[src/rtl/cla_sum_serializer.sv]
// Serializes a parallel CLA result word as a framed LSB-first bitstream:
// start bit, WIDTH data bits, optional even-parity bit, stop bit.
module cla_sum_serializer #(
    parameter int WIDTH     = 6,
    parameter bit PARITY_EN = 1'b0
) (
    input  logic             CLK,
    input  logic             RST_N,
    input  logic [WIDTH-1:0] DIN,
    input  logic             DIN_VALID,
    output logic             DIN_READY,
    output logic             SOUT,
    output logic             SOUT_FRAME,
    output logic             BUSY,
    output logic             DONE
);

    localparam int                CNT_W    = $clog2(WIDTH + 1);
    localparam logic [CNT_W-1:0]  LAST_BIT = CNT_W'(WIDTH - 1);

    typedef enum logic [2:0] {IDLE, START, DATA, PARITY, STOP} state_t;

    state_t           state;
    logic [CNT_W-1:0] bit_cnt;
    logic [WIDTH-1:0] shreg;
    logic             par_bit;
    logic             take;

    assign take = DIN_VALID && DIN_READY;

    // Every output is registered with the value belonging to the state being entered.
    always_ff @(posedge CLK or negedge RST_N) begin
        if (!RST_N) begin
            state      <= IDLE;
            bit_cnt    <= '0;
            shreg      <= '0;
            par_bit    <= 1'b0;
            SOUT       <= 1'b1;
            SOUT_FRAME <= 1'b0;
            BUSY       <= 1'b0;
            DONE       <= 1'b0;
            DIN_READY  <= 1'b0;
        end else begin
            DONE <= 1'b0;
            case (state)
                IDLE, STOP: begin
                    if (take) begin
                        state      <= START;
                        shreg      <= DIN;
                        par_bit    <= ^DIN;
                        bit_cnt    <= '0;
                        SOUT       <= 1'b0;
                        SOUT_FRAME <= 1'b1;
                        BUSY       <= 1'b1;
                        DIN_READY  <= 1'b0;
                    end else begin
                        state      <= IDLE;
                        SOUT       <= 1'b1;
                        SOUT_FRAME <= 1'b0;
                        BUSY       <= 1'b0;
                        DIN_READY  <= 1'b1;
                    end
                end
                START: begin
                    state <= DATA;
                    SOUT  <= shreg[0];
                    shreg <= shreg >> 1;
                end
                DATA: begin
                    bit_cnt <= bit_cnt + CNT_W'(1);
                    if (bit_cnt == LAST_BIT) begin
                        if (PARITY_EN) begin
                            state <= PARITY;
                            SOUT  <= par_bit;
                        end else begin
                            state     <= STOP;
                            SOUT      <= 1'b1;
                            DONE      <= 1'b1;
                            DIN_READY <= 1'b1;
                        end
                    end else begin
                        SOUT  <= shreg[0];
                        shreg <= shreg >> 1;
                    end
                end
                PARITY: begin
                    state     <= STOP;
                    SOUT      <= 1'b1;
                    DONE      <= 1'b1;
                    DIN_READY <= 1'b1;
                end
                default: begin
                    state      <= IDLE;
                    SOUT       <= 1'b1;
                    SOUT_FRAME <= 1'b0;
                    BUSY       <= 1'b0;
                    DIN_READY  <= 1'b1;
                end
            endcase
        end
    end

endmodule

[config.mk]
export PLATFORM = asap7
export DESIGN_NAME = cla_sum_serializer
export DESIGN_NICKNAME = d
export VERILOG_FILES = /design/src/rtl/cla_sum_serializer.sv
export SDC_FILE = /design/constraint.sdc
export NUM_CORES = 1
export LEC_CHECK = 0
export CAP_MARGIN = 40
export CORE_MARGIN = 1.5
export CORE_UTILIZATION = 45
export CORNER = BC
export CTS_CLUSTER_DIAMETER = 50
export DETAILED_ROUTE_END_ITERATION = 10
export DONT_BUFFER_PORTS = 1
export SLEW_MARGIN = 0
export SYNTH_ARGS = -nofsm -noshare
export SYNTH_HDL_FRONTEND = slang
export SYNTH_SLANG_ARGS = --single-unit
[constraint.sdc]
# times in ps, capacitances in fF
create_clock -name CLK -period 220 [get_ports CLK]
set_input_delay 11 -clock CLK [delete_from_list [all_inputs] [get_ports CLK]]
set_output_delay 11 -clock CLK [all_outputs]
set_load 2 [all_outputs]
==> reports/metrics.cfg, run 1 <==
[outcome]
status=complete, no violations

[global_routing]
grtUsageTotal_pct=3.83
grt_max_degree=17
globalRoute.totalOverflow=0
grt_pass1_wl_um=323
first_global_vias=748

[min_path]
hold_path_end=shreg[5]
hold_depth=3
hold_path_startpoint=DIN[5]
hold_class=input pin to flip-flop

[synth]
syn_area_um2=12.0
synth.distinct_cells=27
syn_area_per_cell_um2=0.155
synthCells=77
ys_seq_area_share_pct=50.7
yosys_warnings=1
ys.flop_type=DFFASRHQNx1
ys_ff_latch=16
async_flop_share_pct=100

[cells_and_area]
post_route_cells_drive_above_1_share_pct=31.7
nets=111
filler_cell_count=140
layout_common_cells=DFFASRHQNx1, TIEHIx1, INVx1, BUFx2, AO32x1
antenna_cells=0
final-seq-area_um2=6.07
fin_area_um2=14.2
area_growth_pct=18.4
post-route-util_pct=56.8
multi_input_area_um2=4.24

[placed_design]
dpl_cell_area_um2=13.0
io_buffers=0
place_hpwl_um=148
gp_congestion=0.486

[critical_path]
cp_cell_sequence=INVx1, OR4x2, INVx4, OAI22x1, AO22x2, BUFx2
r2r_cells=6
max_stage_delay_ps=56
worstPathRequired_ps=250
reg2reg_slack_ps=21
path_class=flip-flop to flip-flop
critical_path.endpoint_type=flip-flop
crit_fanout=11
crit_arrival_ps=229
slowest_stage=DFFASRHQNx1
critPathLaunchType=flip-flop
r2r-end=shreg[5]
reg2reg_from=state[1]

[detailed_routing]
num_vias=754
dr.pass1.iters=2
drc=0
antenna_left=0
drt_wl_total_um=197
wl_per_cell_um=1.44
wl_m4_um=13
drt_iter0_markers=8
wl_m3_um=92
wl_m2_um=77
viasPerCell=5.50

[floorplan]
die_x_um=8.16
die_h_um=8.16
ios=14
initial_core_util_pct=48.0
core-area_um2=24.9
dieArea_um2=66.5
num_rows=18

[power_and_ir_drop]
p_leak_nw=5.85
ir_drop_v=0.0122
power.density_mw_per_mm2=41300
fin_total_pwr_mw=0.586

[clock_network]
clkTransAtPathRegs_ps=20
clk_latency_ps=32
max-clock-path-buffers=2
cts_root_buf=BUFx2
h-tree-depth=1
postCtsSetupBuffers=0
postCtsHoldBufs=11
clock-sinks=16
cts_resized=0
cts_buffers=3
cts_tree=built

[timing]
setup_viol=0
max_freq_mhz=5020
timing.final.max_slew_violations=0
fin_crit_sh_pct=90.6
relSlewSlack_pct=81.6
rsz0062_at_grt=no
hold_violations=0
fin_skew_ps=2.05
setup_tns_ps=0
post-route-min-period_ps=199
max_slew.worst_pin.slew_ps=59.0

[flow_run]
cap_violations=0

-- metal layers --
layer | share of wire, % | global-route usage, % | up-vias
M1 | - | - | 292
M2 | 39 | 8.20 | 405
M3 | 47 | 6.76 | 44
M4 | 6.6 | 1.22 | 13
M5 | 7.1 | 2.79 | 0
M6 | 0 | 0 | 0
M7 | 0 | 0 | -
-- Yosys cell counts, drive strengths merged, types with 2 or more instances --
cell,count,area share (%)
INV,17,6.9
DFFASRHQN,16,51
BUF,7,6.6
AO32,5,4.9
AOI22,4,4.9
OR2,4,3.2
AO21,3,2.2
AND4,2,1.9
AO22,2,2.4
AOI211,2,2.9
AOI21,2,1.9
OA21,2,1.7
OR3,2,1.5
-- worst max path at each step --
stage	start	slack, ps	cells after the start	to
floorplan	state[1]	43	6	shreg[4]
global placement	state[0]	40	5	shreg[4]
detailed placement	state[1]	37	5	shreg[4]
CTS	state[1]	22	6	shreg[5]
global route	state[1]	15	6	shreg[5]
finish	state[1]	21	6	shreg[5]
-- state kept, by name, indices dropped and copies added (netlist names) --
register / cells
state: 3
BUSY: 1
shreg: 6
bit_cnt: 3
DONE: 1
SOUT: 1
DIN_READY: 1
-- worst max-delay path: cells and delay by family (launching register included) --
kind | cells | cell delay, ps
DFF | 1 | 56
AOI/OAI and AO/OA | 2 | 52
buffers and inverters | 3 | 47
and+or+nand+nor | 1 | 40
-- power breakdown --
| part | internal, mW | switching (mW) | total, mW |
|---|---|---|---|
| clock | 0.0388 | 0.0345 | 0.0733 |
| combinational | 0.140 | 0.152 | 0.291 |
| sequential | 0.178 | 0.0436 | 0.221 |
-- layout make-up --
cell class	instances	area share [%]
Sequential cell	16	42.8
Tap cell	36	7.41
Clock buffer	4	2.78
Inverter	17	5.86
Multi-Input combinational cell	36	29.9
Tie cell	16	4.94
Timing Repair Buffer	12	6.28
-- cells by family (layout without fill, tap and decap cells) --
family / count (synthesis) / in the layout / share of synthesized area, %
compound gates: 23 / 23 / 24.1
xor+xnor: 1 / 1 / 1.34
buf+inv: 24 / 33 / 13.5
flops: 16 / 16 / 50.7
other cells: 1 / 16 / 0.365
simple gates: 12 / 12 / 9.99
-- through the flow --
step | setup slack, ps | hold WS (ps) | instances
after detailed placement | 37.1 | -9.77 | 122
after floorplan | 42.6 | -14.8 | 92
after CTS | 21.8 | 0.984 | 137
after global routing | 15.5 | 0.505 | 137
final | 20.6 | 1.91 | 137
after global placement | 39.9 | -9.23 | 122
(Power assumes the default switching activity.)
==> run 2: changes to the inputs <==
ABC_CLOCK_PERIOD_IN_PS = 220   (was unset)
CTS_BUF_LIST = BUFx16f_ASAP7_75t_R   (was unset)
HOLD_SLACK_MARGIN = 8.0   (was unset)
==> reports/metrics.cfg, run 2 (synthesized netlist as in run 1, its figures left out) <==
[outcome]
status=complete, no violations

[critical_path]
crit_buf_inv=3  ; unchanged
cp_top_family=flip-flops
max_stage_delay_ps=53  ; -3 ps
path_class=flip-flop to flip-flop
r2r_cells=6  ; unchanged
critPathLaunchType=flip-flop
crit_arrival_ps=222  ; -7 ps
crit_cells=6  ; unchanged
crit_fanout=11  ; unchanged
slowest_stage=DFFASRHQNx1
reg2reg_slack_ps=22  ; about the same
critical_path.endpoint_type=flip-flop
cp_cell_sequence=INVx1, OR4x2, INVx4, OAI22x1, AO22x2, BUFx2
worstPathRequired_ps=244  ; -6 ps

[timing]
setup_viol=0  ; unchanged
timing.final.max_slew_violations=0  ; unchanged
fin_skew_ps=1.56  ; -0.487 ps
relSlewSlack_pct=81.6  ; about the same
setup_ws_ps=21.7  ; +1.05 ps
hold_violations=0  ; unchanged
max_slew.worst_pin.slew_ps=58.8  ; -0.179 ps
fin_crit_sh_pct=90.1  ; -0.48 points
max_freq_mhz=5040  ; +0.53%
setup_tns_ps=0  ; unchanged
rsz0062_at_grt=no
post-route-min-period_ps=198  ; -1.05 ps

[floorplan]
dieArea_um2=66.5  ; unchanged
core-area_um2=24.9  ; unchanged
die_h_um=8.16  ; unchanged
ios=14  ; unchanged
initial_core_util_pct=48.0  ; unchanged
num_rows=18  ; unchanged
die_x_um=8.16  ; unchanged

[cells_and_area]
antenna_cells=0  ; unchanged
filler_cell_count=130  ; -7.1%
instances_no_fill=139  ; +1.5%
largest_registers=shreg: 6 flops, bit_cnt: 3 flops, state: 3 flops
post_route_cells_drive_above_1_share_pct=33.0  ; +1.3 points
regMostFlops=shreg
layout_common_cells=DFFASRHQNx1, TIEHIx1, INVx1, BUFx2, AO32x1
area_growth_pct=24.8
nets=113  ; +1.8%
largest_register_ffs=6  ; unchanged

[placed_design]
dp_slack_ps=37.1  ; unchanged
dp.cells=122  ; unchanged
place_hpwl_um=148  ; unchanged
gp_congestion=0.486  ; unchanged
io_buffers=0  ; unchanged

[clock_network]
clkTransAtPathRegs_ps=8  ; -13 ps
cts_tree=built
max-clock-path-buffers=2  ; unchanged
cts_root_buf=BUFx16f
clk_latency_ps=28  ; -4 ps
cts_buffers=3  ; unchanged
postCtsSetupBuffers=0  ; unchanged
h-tree-depth=1  ; unchanged
cts_resized=0  ; unchanged
clock-sinks=16  ; unchanged

[global_routing]
grt_pass1_wl_um=326  ; +0.93%
first_global_vias=742  ; -0.80%
globalRoute.totalOverflow=0  ; unchanged
grtUsageTotal_pct=3.89  ; +0.064 points
grt_max_degree=16  ; -1

[detailed_routing]
drt_iter0_markers=11  ; +3
num_vias=781  ; +3.6%
dr.pass1.iters=2  ; unchanged
antenna_left=0  ; unchanged
wl_per_cell_um=1.46  ; +1.6%
viasPerCell=5.62  ; +2.1%
drt_wl_total_um=203  ; +3.0%
drc=0  ; unchanged

[min_path]
hold_class=input pin to flip-flop
hold_depth=3  ; unchanged

[power_and_ir_drop]
p_leak_nw=6.66  ; +14%
ir_drop_v=0.0152  ; +24%
fin_total_pwr_mw=0.688  ; +17%
power.density_mw_per_mm2=46000  ; +11%

[flow_run]
cap_violations=0  ; unchanged

[run 2: layer usage]
layer | track usage [%] | part of all wire [%] | wire length (µm) | vias to the layer above
M1 | - | - | - | 296
M2 | 8.37 | 39 | 79 | 433
M3 | 6.99 | 47 | 95 | 40
M4 | 1.59 | 7.4 | 15 | 12
M5 | 2.29 | 5.9 | 12 | 0
M6 | 0 | 0 | 0 | 0
M7 | 0 | 0 | 0 | -
[run 2: final cells by class]
| cell class | instances | area, µm² | share of cell area, % |
|---|---|---|---|
| clock buffer | 3 | 0.962 | 6.44 |
| clock inverter | 1 | 0.0583 | 0.390 |
| inverter | 17 | 0.831 | 5.56 |
| multi-input combinational | 36 | 4.24 | 28.4 |
| sequential | 16 | 6.07 | 40.6 |
| tap | 36 | 1.05 | 7.02 |
| tie | 16 | 0.700 | 4.68 |
| timing repair buffer | 14 | 1.04 | 6.93 |
[run 2: worst min-delay path: stages]
cell and delay (ps):
BUFx2 10, AO22x2 14, BUFx2 12
[run 2: worst paths after layout]
path | startpoint | end
worst min register to register | shreg[2] | shreg[2]
worst min-delay path | DIN[5] | shreg[5]
worst max-delay path | state[1] | shreg[5]
worst max register to register | state[1] | shreg[5]
min in group asynchronous | RST_N | SOUT
max in group asynchronous | RST_N | shreg[4]
[run 2: per-stage QoR]
step / hold slack [ps] / cell area [µm²] / utilization [%]
4_1_cts: 8.76 / 14.9 / 59.9
5_1_grt: 8.22 / 14.9 / 59.9
3_5_place_dp: -9.77 / 13.0 / 52.0
6_report: 9.23 / 14.9 / 59.9
3_3_place_gp: -9.23 / 13.0 / 52.0
2_1_floorplan: -14.8 / 12.6 / -
[run 2: power by group]
| group | total [mW] | leakage [nW] | internal [mW] | switching, mW |
|---|---|---|---|---|
| Clock | 0.172 | 1.01 | 0.126 | 0.0466 |
| Sequential | 0.223 | 1.83 | 0.179 | 0.0436 |
| Combinational | 0.292 | 3.83 | 0.140 | 0.152 |
| Total | 0.688 | 6.66 | 0.445 | 0.242 |
[run 2: repair_timing]
item	in CTS	in global routing
hold buffers	13	0
endpoints found under the setup margin	0	0
hold endpoints to repair	23	0
==> run 3: changes to the inputs <==
CORE_UTILIZATION = 40   (was 45)
==> reports/metrics.cfg, run 3 (synthesized netlist as in run 1, its figures left out) <==
[outcome]
status=complete, no violations

[global_routing]
first_global_vias=710  ; -4.3%
grt_pass1_wl_um=333  ; +2.1%
globalRoute.totalOverflow=0  ; unchanged
grtUsageTotal_pct=3.89  ; about the same
grt_max_degree=16  ; unchanged

[timing]
setup_ws_ps=21.3  ; -0.333 ps
max_freq_mhz=5030  ; -0.17%
fin_crit_sh_pct=90.3  ; +0.15 points
relSlewSlack_pct=81.6  ; about the same
setup_viol=0  ; unchanged
fin_skew_ps=0.909  ; -0.655 ps
max_slew.worst_pin.slew_ps=58.8  ; -0.0110 ps
post-route-min-period_ps=199  ; +0.333 ps
timing.final.max_slew_violations=0  ; unchanged
setup_tns_ps=0  ; unchanged
hold_violations=0  ; unchanged
rsz0062_at_grt=no

[clock_network]
max-clock-path-buffers=2  ; unchanged
cts_resized=0  ; unchanged
clkTransAtPathRegs_ps=7  ; about the same
cts_buffers=3  ; unchanged
cts_root_buf=BUFx16f
h-tree-depth=1  ; unchanged
clk_latency_ps=28  ; about the same
cts_tree=built
clock-sinks=16  ; unchanged

[power_and_ir_drop]
intPower_mw=0.444  ; -0.31%
pwr-share-clk_pct=24.6  ; -0.4 points
combPwrFrac_pct=42.9  ; +0.4 points
power.density_mw_per_mm2=45800  ; -0.43%
ir_drop_v=0.0201  ; +32%
swShare_pct=35.2  ; -0.083 points
p_seq_share_pct=32.6  ; +0.2 points
p_leak_nw=6.63  ; -0.49%
p_switching_mw=0.241  ; -0.67%

[placed_design]
io_buffers=0  ; unchanged
place_hpwl_um=153  ; +3.6%
gp_congestion=0.465  ; -4.3%
dp_slack_ps=36.6  ; -0.460 ps

[critical_path]
max_stage_delay_ps=53  ; about the same
crit_arrival_ps=222  ; about the same
worstPathRequired_ps=244  ; about the same
cp_top_family=flip-flops
crit_fanout=11  ; unchanged
path_class=flip-flop to flip-flop
critical_path.endpoint_type=flip-flop
cp_cell_sequence=INVx1, OR4x2, INVx4, OAI22x1, AO22x2, BUFx2
slowest_stage=DFFASRHQNx1
crit_buf_inv=3  ; unchanged
critPathLaunchType=flip-flop

[floorplan]
dieArea_um2=71.7  ; +7.8%
ios=14  ; unchanged
num_rows=19  ; +1
core-area_um2=28.0  ; +12%
initial_core_util_pct=42.8  ; -5.2 points
die_x_um=8.47  ; +3.8%
die_h_um=8.47  ; +3.8%

[detailed_routing]
dr.pass1.iters=2  ; unchanged
num_vias=776  ; -0.64%
drt_iter0_markers=40  ; +29
antenna_left=0  ; unchanged
wl_per_cell_um=1.51  ; +3.7%
drt_wl_total_um=212  ; +4.4%
drc=0  ; unchanged
viasPerCell=5.54  ; -1.3%

[cells_and_area]
nets=113  ; unchanged
regMostFlops=shreg
antenna_cells=0  ; unchanged
area_growth_pct=24.8  ; unchanged
largest_registers=shreg: 6 flops, bit_cnt: 3 flops, state: 3 flops
largest_register_ffs=6  ; unchanged
post_route_cells_drive_above_1_share_pct=32.4  ; -0.66 points
layout_common_cells=DFFASRHQNx1, TIEHIx1, INVx1, BUFx2, AO32x1

[min_path]
hold_class=input pin to flip-flop

[flow_run]
cap_violations=0  ; unchanged

run 3: cell types whose count changed in the layout (fill, tap and decap cells not counted), sizes merged:
| cell | before | now |
|---|---|---|
| INV | 18 | 17 |
run 3: path summary, 6_finish.rpt:
path | startpoint | to | slack, ps | cells after the start
max | state[1] | shreg[5] | 21 | 6
min in group asynchronous | RST_N | SOUT | 12 | 4
max in group asynchronous | RST_N | shreg[5] | 168 | 5
min | DIN[5] | shreg[5] | 10 | 3
max reg2reg | state[1] | shreg[5] | 21 | 6
min reg2reg | shreg[3] | shreg[3] | 38 | 1
run 3: layout make-up:
type,count,area (µm²)
multi-input combinational,36,4.24
timing repair buffer,14,1.04
tie,16,0.700
clock buffer,3,0.962
fill,134,13.0
sequential,16,6.07
tap,38,1.11
inverter,17,0.831
run 3: stage by stage:
| stage | power, mW | hold WS [ps] | std cells | utilization (%) | cell area (µm²) |
|---|---|---|---|---|---|
| 6_report | 0.685 | 9.76 | 140 | 53.4 | 14.9 |
| 5_1_grt | 0.706 | 9.58 | 140 | 53.4 | 14.9 |
| 4_1_cts | 0.686 | 9.62 | 140 | 53.4 | 14.9 |
| 3_5_place_dp | 0.507 | -9.12 | 124 | 46.6 | 13.0 |
| 3_3_place_gp | 0.504 | -8.02 | 124 | 46.6 | 13.0 |
| 2_1_floorplan | 0.514 | -14.8 | 92 | - | 12.6 |
run 3: tightest hold or removal path, stage by stage:
cell    delay, ps
BUFx2          11
AO22x2         14
BUFx2          12
run 3: layer usage:
metal / vias up / global-route usage, % / routed length [µm]
M6: 0 / 0 / 0
M1: 295 / - / -
M4: 13 / 1.83 / 20
M2: 413 / 8.81 / 80
M3: 55 / 7.02 / 103
M5: 0 / 1.50 / 7
M7: - / 0 / 0
run 3: power by group through the flow:
stage               clock [mW]  sequential, mW  combinational, mW
detailed placement           0           0.225              0.282
finish                   0.168           0.223              0.294
global placement             0           0.224              0.281
floorplan                    0           0.214              0.300
global route             0.173           0.226              0.307
CTS                      0.170           0.223              0.293
run 3: what timing repair did:
action | CTS | global route
hold buffers | 13 | 0
setup endpoints to repair | 0 | 0
setup buffers | 0 | 0
hold endpoints to repair | 23 | 0
